### src/rtl/serial_adder.sv
// Bit-serial adder/subtractor: one full adder reused over WIDTH cycles with a
// single carry flip-flop; start/done handshake, results registered and held.
module serial_adder #(
    parameter int WIDTH = 8
) (
    input  logic             clk,
    input  logic             rst,
    input  logic             start_i,
    input  logic             sub_i,
    input  logic [WIDTH-1:0] a_i,
    input  logic [WIDTH-1:0] b_i,
    input  logic             cin_i,
    output logic             busy_o,
    output logic             done_o,
    output logic [WIDTH-1:0] sum_o,
    output logic             cout_o,
    output logic             ovf_o
);

    localparam int CW = $clog2(WIDTH + 1);

    typedef enum logic {
        IDLE = 1'b0,
        RUN  = 1'b1
    } state_t;

    state_t           state_q;
    logic [WIDTH-1:0] a_q;
    logic [WIDTH-1:0] b_q;
    logic [WIDTH-1:0] res_q;
    logic [WIDTH-1:0] res_d;
    logic             carry_q;
    logic             carry_d;
    logic [CW-1:0]    cnt_q;
    logic             fa_s;
    logic             last_bit;

    assign fa_s     = a_q[0] ^ b_q[0] ^ carry_q;
    assign carry_d  = (a_q[0] & b_q[0]) | (carry_q & (a_q[0] ^ b_q[0]));
    assign last_bit = (cnt_q == CW'(WIDTH - 1));

    // Result bits enter at the MSB so after WIDTH shifts bit 0 sits at the LSB.
    generate
        if (WIDTH == 1) begin : g_res_w1
            assign res_d = fa_s;
        end else begin : g_res_wn
            assign res_d = {fa_s, res_q[WIDTH-1:1]};
        end
    endgenerate

    always_ff @(posedge clk or posedge rst) begin
        if (rst) begin
            state_q <= IDLE;
            a_q     <= '0;
            b_q     <= '0;
            res_q   <= '0;
            carry_q <= 1'b0;
            cnt_q   <= '0;
            busy_o  <= 1'b0;
            done_o  <= 1'b0;
            sum_o   <= '0;
            cout_o  <= 1'b0;
            ovf_o   <= 1'b0;
        end else begin
            done_o <= 1'b0;
            case (state_q)
                IDLE: begin
                    if (start_i) begin
                        a_q     <= a_i;
                        b_q     <= sub_i ? ~b_i : b_i;
                        carry_q <= sub_i | cin_i;
                        cnt_q   <= '0;
                        busy_o  <= 1'b1;
                        state_q <= RUN;
                    end
                end
                RUN: begin
                    a_q     <= a_q >> 1;
                    b_q     <= b_q >> 1;
                    carry_q <= carry_d;
                    res_q   <= res_d;
                    cnt_q   <= cnt_q + CW'(1);
                    // At the MSB step carry_q still holds the carry into the MSB.
                    if (last_bit) begin
                        sum_o   <= res_d;
                        cout_o  <= carry_d;
                        ovf_o   <= carry_q ^ carry_d;
                        done_o  <= 1'b1;
                        busy_o  <= 1'b0;
                        state_q <= IDLE;
                    end
                end
                default: state_q <= IDLE;
            endcase
        end
    end

endmodule

### config.mk
export PLATFORM = ihp-sg13g2
export DESIGN_NAME = serial_adder
export DESIGN_NICKNAME = d
export VERILOG_FILES = /design/src/rtl/serial_adder.sv
export SDC_FILE = /design/constraint.sdc
export NUM_CORES = 1
export LEC_CHECK = 0
export ABC_AREA = 1
export BUFFER_PORTS_ARGS = -buffer_cell sg13g2_buf_2
export CORE_UTILIZATION = 35
export CTS_BUF_LIST = sg13g2_buf_16
export DETAILED_ROUTE_END_ITERATION = 7
export SLEW_MARGIN = 0
export SYNTH_ARGS = -nofsm -noshare
export SYNTH_HDL_FRONTEND = slang
export SYNTH_SLANG_ARGS = --single-unit
export TNS_END_PERCENT = 20
### constraint.sdc
create_clock -name clk -period 3.6 [get_ports clk]
set_input_delay 1.08 -clock clk [delete_from_list [all_inputs] [get_ports clk]]
set_output_delay 1.08 -clock clk [all_outputs]
set_load 0.02 [all_outputs]
### ihp-sg13g2_excerpts/config.mk
# Some lines of ihp-sg13g2/config.mk
# The design's config.mk overrides what is set with ?=.
export DONT_USE_CELLS += \
sg13g2_lgcp_1 \
sg13g2_sighold \
sg13g2_slgcp_1 \
sg13g2_dfrbp_2
export IO_PLACER_V ?= Metal2
export IO_PLACER_H ?= Metal3
export MIN_ROUTING_LAYER    ?= Metal2
export MAX_ROUTING_LAYER    ?= Metal5
### ihp-sg13g2_excerpts/tech.lef
# Some lines of ihp-sg13g2/lef/sg13g2_tech.lef
LAYER Metal2
  TYPE ROUTING ;
  DIRECTION VERTICAL ;
  PITCH 0.48 ;
  WIDTH 0.20 ;
END Metal2
LAYER Metal3
  TYPE ROUTING ;
  DIRECTION HORIZONTAL ;
  PITCH 0.42 ;
  WIDTH 0.20 ;
END Metal3
LAYER Metal4
  TYPE ROUTING ;
  DIRECTION VERTICAL ;
  PITCH 0.48 ;
  WIDTH 0.20 ;
END Metal4
LAYER Metal5
  TYPE ROUTING ;
  DIRECTION HORIZONTAL ;
  PITCH 0.42 ;
  WIDTH 0.20 ;
END Metal5
# Some lines of ihp-sg13g2/lef/sg13g2_stdcell.lef
SITE CoreSite
  CLASS CORE ;
  SIZE 0.48 BY 3.78 ;
END CoreSite
### ihp-sg13g2_excerpts/setRC.tcl
# Some lines of ihp-sg13g2/setRC.tcl
# Resistance in kohm and capacitance in pF, per um of wire. Final timing uses extracted values instead.
set_layer_rc -layer Metal2 -resistance 2.53519E-03 -capacitance 1.69121E-04
set_layer_rc -layer Metal3 -resistance 1.54329E-03 -capacitance 1.82832E-04
set_layer_rc -layer Metal4 -resistance 6.31424E-04 -capacitance 1.66454E-04
set_layer_rc -layer Metal5 -resistance 6.84051E-04 -capacitance 8.57431E-05
set_wire_rc -signal -resistance 2.07259E-03 -capacitance 1.73072E-04
set_wire_rc -clock -resistance 2.48603E-03 -capacitance 1.44812E-04
### ihp-sg13g2_excerpts/cells.lib
/* An excerpt, not the whole library; the values are those that the flow read. It holds, for a
   selection of cell families, the type with the most total area after synthesis of run 1. Some
   cells of the worst setup path after synthesis of run 1 are included. Some of that path's arcs
   have their delay table, with only the index points near the path's slews and loads. Of an arc's
   conditions, only those that set its delay on the path are kept. Other cells, attributes and
   tables are omitted. */
/* ihp-sg13g2/lib/sg13g2_stdcell_typ_1p20V_25C.lib */
library (sg13g2_stdcell_typ_1p20V_25C) {
  delay_model : table_lookup;
  capacitive_load_unit (1,pf);
  leakage_power_unit : "1pW";
  time_unit : "1ns";
  voltage_unit : "1V";
  input_threshold_pct_fall : 50;
  input_threshold_pct_rise : 50;
  nom_temperature : 25;
  nom_voltage : 1.2;
  output_threshold_pct_fall : 50;
  output_threshold_pct_rise : 50;
  slew_lower_threshold_pct_fall : 20;
  slew_lower_threshold_pct_rise : 20;
  slew_upper_threshold_pct_fall : 80;
  slew_upper_threshold_pct_rise : 80;
  operating_conditions (sg13g2_stdcell_typ_1p20V_25C) {
    process : 1;
    temperature : 25;
    voltage : 1.2;
  }
  lu_table_template (TIMING_DELAY_7x7ds1) {
    variable_1 : input_net_transition;
    variable_2 : total_output_net_capacitance;
  }
  cell (sg13g2_buf_1) {
    area : 7.2576;
    pin (X) {
      direction : "output";
      function : "A";
      max_capacitance : 0.3;
      timing () {
        related_pin : "A";
        timing_sense : positive_unate;
        timing_type : combinational;
        cell_rise (TIMING_DELAY_7x7ds1) {
          index_1 ("0.0186, 0.0966");
          index_2 ("0.039, 0.0648");
          values ( \
            "0.158891, 0.230819", \
            "0.192875, 0.26469" \
          );
        }
      }
    }
    pin (A) {
      direction : "input";
      capacitance : 0.00226339;
    }
  }
  cell (sg13g2_dfrbpq_1) {
    area : 48.9888;
    cell_leakage_power : 510.516;
    pin (Q) {
      direction : "output";
      function : "IQ";
      max_capacitance : 0.3;
    }
    pin (CLK) {
      direction : "input";
      capacitance : 0.00276968;
    }
    pin (D) {
      direction : "input";
      capacitance : 0.00141962;
    }
    pin (RESET_B) {
      direction : "input";
      capacitance : 0.00508666;
    }
    ff (IQ,IQN) {
      clear : "RESET_B'";
      clocked_on : "CLK";
      next_state : "D";
    }
  }
  cell (sg13g2_nand2_1) {
    area : 7.2576;
    cell_leakage_power : 81.2456;
    pin (Y) {
      direction : "output";
      function : "!(A*B)";
      max_capacitance : 0.3;
    }
    pin (A) {
      direction : "input";
      capacitance : 0.00288593;
    }
    pin (B) {
      direction : "input";
      capacitance : 0.00297812;
    }
  }
  cell (sg13g2_o21ai_1) {
    area : 9.072;
    cell_leakage_power : 126.64;
    pin (Y) {
      direction : "output";
      function : "!((A1+A2)*B1)";
      max_capacitance : 0.3;
      timing () {
        related_pin : "A2";
        timing_sense : negative_unate;
        timing_type : combinational;
        cell_fall (TIMING_DELAY_7x7ds1) {
          index_1 ("0.0186, 0.0966");
          index_2 ("0.001, 0.0234, 0.039");
          values ( \
            "0.0393224, 0.133673, 0.19786", \
            "0.0625656, 0.168741, 0.233757" \
          );
        }
      }
    }
    pin (A1) {
      direction : "input";
      capacitance : 0.00337155;
    }
    pin (A2) {
      direction : "input";
      capacitance : 0.0033406;
    }
    pin (B1) {
      direction : "input";
      capacitance : 0.00320963;
    }
  }
  cell (sg13g2_xnor2_1) {
    area : 14.5152;
    cell_leakage_power : 194.767;
    pin (Y) {
      direction : "output";
      function : "!(A^B)";
      max_capacitance : 0.3;
      timing () {
        related_pin : "A";
        timing_sense : positive_unate;
        timing_type : combinational;
        when : "B";
        cell_rise (TIMING_DELAY_7x7ds1) {
          index_1 ("0.0966, 0.174, 0.3294, 0.6408");
          index_2 ("0.001, 0.0234, 0.039");
          values ( \
            "0.10391, 0.172873, 0.216345", \
            "0.125105, 0.195179, 0.238819", \
            "0.155739, 0.228027, 0.271689", \
            "0.198068, 0.277419, 0.320882" \
          );
        }
      }
    }
    pin (A) {
      direction : "input";
      capacitance : 0.00562179;
    }
    pin (B) {
      direction : "input";
      capacitance : 0.00508831;
    }
  }
}
# The excerpt's cells in the synthesized netlist of run 1
[synth_cell_usage] cell_type="dfrbpq_1" count=41 area_um2=2008.5
[synth_cell_usage] cell_type="nand2_1" count=63 area_um2=457.2
[synth_cell_usage] cell_type="o21ai_1" count=15 area_um2=136.1
[synth_cell_usage] cell_type="xnor2_1" count=9 area_um2=130.6
[synth_cell_usage] cell_type="buf_1" count=6 area_um2=43.5
[synth_cell_usage] cell_type="other types (14)" count=59 area_um2=565.8
[synth_cell_usage] cell_type="total" count=193 area_um2=3341.9

# Cell delays on the worst setup path before layout of run 1
# No wires, ideal clock.
[synth_launch] kind="input port to flip-flop" input_arrival_ns=1.0800
[synth_path_arcs] cell_type="buf_1" arc="A to X" edges="rise to rise" input_transition_ns=0.0000 fanout=9 output_load_pF=0.0487 arc_delay_ns=0.1778 out_arrival_ns=1.2578
[synth_path_arcs] cell_type="xnor2_1" arc="A to Y" edges="rise to rise" input_transition_ns=0.2058 fanout=1 output_load_pF=0.0035 arc_delay_ns=0.1393 out_arrival_ns=1.3972
[synth_path_arcs] cell_type="o21ai_1" arc="A2 to Y" edges="rise to fall" input_transition_ns=0.0790 fanout=1 output_load_pF=0.0014 arc_delay_ns=0.0593 out_arrival_ns=1.4565
[synth_capture] t_arrival_ns=1.4565 required_time_ns=3.4766 path_slack_ns=2.0201

==> results.sh, run 1 <==
export IMPL_power_density_nw_per_um2=447
export IMPL_synth_cells=193
export IMPL_die_area_um2=17600
export IMPL_syn_to_final_growth_pct=22.3
export IMPL_fp_dieH_um=133
export IMPL_via_per_inst=5.42
export IMPL_syn_num_nets=214
export IMPL_grt_overflow_total=0
export IMPL_cp_startpoint="rst"
export IMPL_firstDrtPassIters=4
export IMPL_place_inst=232
export IMPL_ant_nets=0
export IMPL_cts_hold_buf=0
export IMPL_grt_pass1_wl_mm=8.89
export IMPL_clock_path_buffers=2
export IMPL_portBuffers=32
export IMPL_worst_setup_path_type="in -> async"
export IMPL_place_area_um2=3640
export IMPL_arrival_ns=1.89
export IMPL_p_leak_nw=344
export IMPL_h_tree_depth=3
export IMPL_synth_cell_type_count=19
export IMPL_status="completed"
export IMPL_ys_seq_area_frac=0.601
export IMPL_fin_skew_ns=0.00342
export IMPL_design_area_um2=4090
export IMPL_critPathMaxStageDelay_ns=0.27
export IMPL_cts_tree="built"
export IMPL_gp_congestion=0.492
export IMPL_setup_violations=0
export IMPL_wl_metal2_mm=3.12
export IMPL_final_cell_count_no_fill=248
export IMPL_fin_crit_ns=1.92
export IMPL_postCtsSetupRepairBufs=0
export IMPL_cp_required_ns=3.57
export IMPL_wl_metal4_um=44
export IMPL_r2r_start="state_q"
export IMPL_path_depth=5
export IMPL_antenna_found_initial=0
export IMPL_die_w_um=133
export IMPL_clock_sinks=41
export IMPL_io_pins=33
export IMPL_finalCritPeriodShare=0.533
export IMPL_drv_slew=0
export IMPL_taps=0
export IMPL_path_cells="buf_2, inv_1, buf_1, buf_1, buf_1"
export IMPL_hold_path_depth=2
export IMPL_fmax_ghz=0.521
export IMPL_holdCritStartpoint="sum_o[1]"
export IMPL_wl_mm=5.54
export IMPL_grt_total_usage=0.0461
export IMPL_critPathMostFrequentCell="buf_1"
export IMPL_cts_root_buf="buf_16"
export IMPL_setup_slack_ns=1.68
export IMPL_syn_mean_instance_area_um2=17.3
export IMPL_cp_end_kind="asynchronous set/reset pin"
export IMPL_wire_per_inst_um=22.3
export IMPL_row_count=25
export IMPL_setup_tns_ns=0
export IMPL_hp_class="reg -> reg"
export IMPL_place_hpwl_mm=4.10
export IMPL_remaining_drc_errors=0
export IMPL_worstRegToRegCells=6
export IMPL_clkTransAtPathRegs_ns=0.02
export IMPL_pre_cts_ws_ns=1.51
export IMPL_syn_cell_area_um2=3340
export IMPL_grt_pass1_vias=1442
export IMPL_cts_resized=0
export IMPL_timing_hold_ws_ns=0.282
export IMPL_routed_wl_metal3_mm=2.37
export IMPL_nets=264
export IMPL_start_util=0.363
export IMPL_synth_seq_cells=41
export IMPL_drv_fanout=0
export IMPL_p_total_mw=1.83
export IMPL_drive_gt1_frac=0.210
export IMPL_synthesis_yosys_warnings=1
export IMPL_vias=1344
export IMPL_worst_slew_pin_slew_ns=0.301
export IMPL_cp_num_buf_inv=5
export IMPL_cap_violations=0
export IMPL_diodes=0
export IMPL_slew_headroom=0.880
export IMPL_crit_fanout=8
export IMPL_final_hold_violation_count=0
export IMPL_core_area_um2=9210
export IMPL_drt_iter0_markers=84
export IMPL_clk_latency_ns=0.16
export IMPL_critPathSlowestCell="buf_1"
export IMPL_grt_setup_unrepaired="no"
export IMPL_peakVddDrop_mv=3.86
export IMPL_cp_start_kind="input pin"
export IMPL_cts_made_buffers=9
export IMPL_grt_max_degree=9
export IMPL_cp_top_family="buffers and inverters"
export IMPL_final_util=0.444
state kept, by name, indices dropped and copies added (netlist names):
signal	count
done_o	1
res_q	7
a_q	8
state_q	1
busy_o	1
sum_o	8
carry_q	1
ovf_o	1
cout_o	1
cnt_q	4
b_q	8
area by class of cell:
| class | count | area (µm²) |
|---|---|---|
| fill | 557 | 5120 |
| sequential | 41 | 2010 |
| multi-input combinational | 131 | 1150 |
| timing repair buffer | 49 | 414 |
| clock buffer | 9 | 408 |
| inverter | 11 | 65.3 |
| clock inverter | 7 | 38.1 |
cells in the mapped netlist, drive strengths merged:
cell / n / area, µm²
a21oi: 7 / 63.5
a22oi: 7 / 75.9
buf: 10 / 114
dfrbpq: 41 / 2010
inv: 11 / 65.3
nand2: 72 / 555
nand2b: 1 / 9.07
nand3: 9 / 81.6
nand3b: 1 / 12.7
nor2: 8 / 58.1
nor2b: 1 / 9.07
nor4: 1 / 21.8
o21ai: 15 / 136
xnor2: 9 / 131
report_power, final:
part           total [mW]  internal (mW)  switching [mW]
clock               0.519          0.368           0.150
combinational       0.349          0.138           0.212
sequential          0.959          0.883          0.0761
cells in the final DEF, fill, tap and decap left out, drive strengths merged:
cell type / n
nor2: 8
nor4: 1
o21ai: 15
buf: 58
nand2b: 1
nand3b: 1
inv: 18
dfrbpq: 41
a22oi: 7
nor2b: 1
xnor2: 9
nand2: 72
a21oi: 7
nand3: 9
worst reg2reg max path, stage delays in order, from the launching register on:
cell and delay (ns):
dfrbpq_1 0.24, buf_1 0.21, inv_4 0.06, nor4_2 0.29
buf_1 0.28, nand2_2 0.08, nand2_1 0.06
metal layers:
| layer | vias up | share of wire | track usage |
|---|---|---|---|
| Metal1 | 762 | - | - |
| Metal2 | 574 | 0.56 | 0.119 |
| Metal5 | - | 0 | 0 |
| Metal3 | 8 | 0.43 | 0.0709 |
| Metal4 | 0 | 0.0079 | 0 |
worst paths after layout:
path                            endpoint  slack [ns]
min in group asynchronous         a_q[4]        1.20
worst min register to register  sum_o[1]        0.28
worst min-delay path            sum_o[1]        0.28
max in group clk                  b_q[5]        1.89
worst max-delay path            sum_o[4]        1.68
worst max register to register  sum_o[2]        2.27
cell families after synthesis:
kind of cell	Yosys count	synth area share
AO/OA/AOI/OAI	29	0.0824
XOR/XNOR	9	0.0391
buffers and inverters	21	0.0538
flip-flops	41	0.601
AND/OR/NAND/NOR	93	0.224
Power figures use the tool's default switching activity.
==> run 2: changes to the inputs <==
==> constraint.sdc (replaced) <==
create_clock -name clk -period 1.6 [get_ports clk]
set_input_delay 0.48 -clock clk [delete_from_list [all_inputs] [get_ports clk]]
set_output_delay 0.48 -clock clk [all_outputs]
set_load 0.02 [all_outputs]
==> run 2 against run 1 <==
Sequential power increased by 120%. Routed wire length decreased by 7.6%. Utilization increased by 0.73 points. Critical path type is now in -> reg. Largest power group unchanged.
==> results.sh, run 2 (synthesized netlist as in run 1, its figures left out) <==
export IMPL_r2r_setup_slack_ns=0.52
export IMPL_hold_path_depth=2
export IMPL_portBuffers=32
export IMPL_final_hold_violation_count=0
export IMPL_design_area_um2=4150
export IMPL_row_count=25
export IMPL_layout_commonest_cell="nand2_1"
export IMPL_syn_to_final_growth_pct=24.3
export IMPL_cts_resized=0
export IMPL_status="completed"
export IMPL_grt_pass1_vias=1454
export IMPL_die_w_um=133
export IMPL_arrival_ns=1.12
export IMPL_power_density_nw_per_um2=987
export IMPL_regArea_um2=2010
export IMPL_start_util=0.363
export IMPL_drv_slew=0
export IMPL_grt_setup_unrepaired="no"
export IMPL_clock_sinks=41
export IMPL_r2r_end="sum_o[6]"
export IMPL_h_tree_depth=3
export IMPL_grt_pass1_wl_mm=8.49
export IMPL_cts_made_buffers=9
export IMPL_min_to="sum_o[5]"
export IMPL_wl_metal2_mm=2.75
export IMPL_io_pins=33
export IMPL_cts_root_buf="buf_16"
export IMPL_fp_dieH_um=133
export IMPL_cap_violations=0
export IMPL_grt_total_usage=0.0443
export IMPL_highest_layer="Metal5"
export IMPL_timing_hold_ws_ns=0.281
export IMPL_core_area_um2=9210
export IMPL_clk_latency_ns=0.16
export IMPL_die_area_um2=17600
export IMPL_final_cell_mix="63 x nand2_1, 41 x dfrbpq_1, 35 x buf_2"
export IMPL_firstDrtPassIters=5
export IMPL_crit_fanout=8
export IMPL_grt_overflow_total=0
export IMPL_reg_largest_list="a_q x8, b_q x8, sum_o x8"
export IMPL_worst_slew_pin_slew_ns=0.369
export IMPL_remaining_drc_errors=0
export IMPL_cp_start_kind="input pin"
export IMPL_grt_max_degree=9
export IMPL_final_cell_count_no_fill=252
export IMPL_cp_end_kind="flip-flop"
export IMPL_peakVddDrop_mv=8.17
export IMPL_nFillCells=575
export IMPL_postCtsSetupRepairBufs=0
export IMPL_holdCritStartpoint="sum_o[5]"
export IMPL_fin_skew_ns=0.00165
export IMPL_via_per_inst=5.39
export IMPL_clkTransAtPathRegs_ns=0.02
export IMPL_wire_per_inst_um=20.3
export IMPL_diodes=0
export IMPL_vias=1359
export IMPL_place_hpwl_mm=3.97
export IMPL_wl_mm=5.12
export IMPL_drv_fanout=0
export IMPL_cts_tree="built"
export IMPL_place_inst=236
export IMPL_slew_headroom=0.853
export IMPL_hp_class="reg -> reg"
export IMPL_final_util=0.451
export IMPL_wl_metal4_um=55
export IMPL_finalCritPeriodShare=0.685
export IMPL_routed_wl_metal3_mm=2.29
export IMPL_clock_path_buffers=2
export IMPL_setup_tns_ns=0
export IMPL_cp_required_ns=1.63
export IMPL_r2r_start="state_q"
export IMPL_p_leak_nw=337
export IMPL_worst_setup_path_type="in -> reg"
export IMPL_drt_iter0_markers=54
export IMPL_multiInputGateArea_um2=1150
export IMPL_gp_congestion=0.490
export IMPL_fmax_ghz=0.913
export IMPL_setup_violations=0
export IMPL_fin_crit_ns=1.10
export IMPL_nets=268
export IMPL_drive_gt1_frac=0.226
export IMPL_cts_hold_buf=0
export IMPL_place_area_um2=3710
export IMPL_ant_nets=0
export IMPL_antenna_found_initial=0
export IMPL_taps=0
export IMPL_worstRegToRegCells=5
run 2: changes by cell type in the layout (fill, tap and decap cells not counted), sizes merged:
cell	previous run	this run
buf	58	62
run 2: worst max-delay path by stage:
stage / slack (ns) / startpoint / to
after floorplan: 0.20 / rst / a_q[0]
after global placement: 0.36 / start_i / b_q[3]
after detailed placement: 0.33 / start_i / b_q[1]
after CTS: 0.49 / state_q / sum_o[6]
after global routing: 0.40 / cnt_q[1] / sum_o[3]
final: 0.50 / start_i / b_q[1]
run 2: worst max-delay path, cell delays in order:
cell and delay, ns:
buf_2 0.06, nor2_1 0.29, buf_1 0.18, a22oi_1 0.07
o21ai_1 0.05
run 2: metrics by stage:
step,setup WS [ns],power (mW)
finish,0.504,4.10
global route,0.403,4.32
CTS,0.486,4.15
detailed placement,0.334,2.98
global placement,0.359,2.95
floorplan,0.198,2.72
run 2: per-layer routing:
layer / vias to the layer above / GRT usage
Metal1: 768 / -
Metal2: 579 / 0.112
Metal3: 10 / 0.0698
Metal4: 2 / 0
Metal5: - / 0
run 2: power by group:
part	total [mW]	internal (mW)	switching [mW]
registers	2.15	1.99	0.166
logic	0.795	0.335	0.459
clock network	1.15	0.829	0.324
total	4.10	3.15	0.949
run 2: layout make-up:
class,instances,area share
clock inverter,7,0.00917
multi-input combinational,131,0.278
timing repair buffer,53,0.116
sequential,41,0.483
clock buffer,9,0.0983
inverter,11,0.0157
==> run 3: changes to the inputs <==
==> constraint.sdc (replaced) <==
create_clock -name clk -period 0.9 [get_ports clk]
set_input_delay 0.27 -clock clk [delete_from_list [all_inputs] [get_ports clk]]
set_output_delay 0.27 -clock clk [all_outputs]
set_load 0.02 [all_outputs]
==> run 3 against run 2 <==
Register-to-register slack lost 0.48 ns. Clock skew grew 0.0025 ns. Sequential power grew 78%. Utilization grew 0.79 points. Combinational power grew 91%. Sequential cell count is the same. Non-clock buffer count grew 7. Via count grew 1.3%. Routed wire length grew 7.0%.
==> results.sh, run 3 (synthesized netlist as in run 1, its figures left out) <==
export IMPL_worstRegToRegCells=5
export IMPL_clk_latency_ns=0.16
export IMPL_cap_violations=0
export IMPL_clock_path_buffers=2
export IMPL_h_tree_depth=3
export IMPL_fmax_ghz=1.16
export IMPL_r2r_end="sum_o[6]"
export IMPL_cts_root_buf="buf_16"
export IMPL_row_count=25
export IMPL_r2r_setup_slack_ns=0.04
export IMPL_grt_total_usage=0.0463
export IMPL_crit_fanout=8
export IMPL_drv_fanout=0
export IMPL_r2r_start="state_q"
export IMPL_remaining_drc_errors=0
export IMPL_start_util=0.363
export IMPL_cp_end_kind="flip-flop"
export IMPL_routed_wl_metal3_mm=2.44
export IMPL_grt_pass1_vias=1479
export IMPL_diodes=0
export IMPL_hold_path_depth=2
export IMPL_peakVddDrop_mv=14.7
export IMPL_hp_class="reg -> reg"
export IMPL_cp_start_kind="flip-flop"
export IMPL_worst_slew_pin_slew_ns=0.229
export IMPL_place_inst=241
export IMPL_cts_tree="built"
export IMPL_final_cell_mix="63 x nand2_1, 39 x dfrbpq_1, 37 x buf_2"
export IMPL_wl_metal2_mm=3.00
export IMPL_die_w_um=133
export IMPL_drive_gt1_frac=0.263
export IMPL_wl_mm=5.48
export IMPL_grt_pass1_wl_mm=8.82
export IMPL_min_to="sum_o[4]"
export IMPL_syn_to_final_growth_pct=26.5
export IMPL_finalCritPeriodShare=0.961
export IMPL_final_hold_violation_count=0
export IMPL_final_cell_count_no_fill=259
export IMPL_portBuffers=32
export IMPL_place_hpwl_mm=4.07
export IMPL_wl_metal4_um=36
export IMPL_antenna_found_initial=0
export IMPL_taps=0
export IMPL_holdCritStartpoint="sum_o[4]"
export IMPL_drt_iter0_markers=68
export IMPL_power_density_nw_per_um2=1750
export IMPL_cp_required_ns=0.95
export IMPL_via_per_inst=5.31
export IMPL_slew_headroom=0.909
export IMPL_vias=1376
export IMPL_fin_skew_ns=0.00417
export IMPL_wire_per_inst_um=21.1
export IMPL_grt_overflow_total=0
export IMPL_clock_sinks=41
export IMPL_fin_crit_ns=0.865
export IMPL_fp_dieH_um=133
export IMPL_ant_nets=0
export IMPL_reg_largest_list="a_q x8, b_q x8, sum_o x8"
export IMPL_worst_setup_path_type="reg -> reg"
export IMPL_grt_setup_unrepaired="yes"
export IMPL_layout_commonest_cell="nand2_1"
export IMPL_design_area_um2=4230
export IMPL_die_area_um2=17600
export IMPL_core_area_um2=9210
export IMPL_grt_max_degree=9
export IMPL_p_leak_nw=336
export IMPL_arrival_ns=0.91
export IMPL_clkTransAtPathRegs_ns=0.02
export IMPL_io_pins=33
export IMPL_status="completed"
export IMPL_drv_slew=0
export IMPL_place_area_um2=3740
export IMPL_firstDrtPassIters=4
export IMPL_nets=275
export IMPL_setup_violations=0
export IMPL_gp_congestion=0.484
export IMPL_cts_made_buffers=9
## run 3: cell types whose count changed in the layout (fill, tap and decap cells not counted), sizes merged
cell / change
buf: +7
## run 3: where the power goes
group          switching, mW  total [mW]  internal, mW
logic                  0.873        1.52         0.642
clock network          0.598        2.07          1.47
registers              0.282        3.82          3.54
total                   1.75        7.41          5.66
## run 3: through the flow
stage / hold slack, ns / TNS [ns] / util / setup slack [ns] / total power, mW
global route: 0.292 / -0.0858 / 0.459 / -0.0324 / 7.80
CTS: 0.284 / 0 / 0.455 / 0.00681 / 7.43
finish: 0.281 / 0 / 0.459 / 0.0351 / 7.41
detailed placement: 0.277 / -0.0782 / 0.406 / -0.0194 / 5.31
floorplan: 0.266 / 0 / - / 0.0849 / 4.84
global placement: 0.274 / 0 / 0.405 / 0.00668 / 5.26
## run 3: critical path, cell delays in order (launching register included)
cell and delay, ns:
dfrbpq_1 0.22, inv_4 0.05, nor4_2 0.20, buf_4 0.19, nand2_1 0.06, nand2_1 0.04
## run 3: worst max path at each step
stage / slack, ns / end / cells after the start / from
after floorplan: 0.08 / a_q[0] / 1 / rst
after global placement: 0.007 / b_q[1] / 5 / start_i
after detailed placement: -0.02 / carry_q / 5 / start_i
after CTS: 0.007 / sum_o[1] / 6 / cnt_q[1]
after global routing: -0.03 / sum_o[6] / 5 / state_q
final: 0.04 / sum_o[6] / 5 / state_q
## run 3: per-layer routing
| metal | GRT usage | part of all wire |
|---|---|---|
| Metal5 | 0 | 0 |
| Metal4 | 0 | 0.0066 |
| Metal3 | 0.0727 | 0.44 |
| Metal2 | 0.118 | 0.55 |
## run 3: layout make-up
cell class	count	area, µm²
fillers	558	4980
flip-flops and latches	41	2010
multi-input cells	131	1160
repair buffers	60	539
clock buffers	9	408
inverters	11	68.9
clock inverters	7	38.1
## run 3: repair_timing
action / CTS / global route
setup endpoints to repair: 7 / 16
hold buffers: 0 / 0
resized for setup: 1 / 7
setup buffers: 0 / 2
pin swaps: 0 / 2
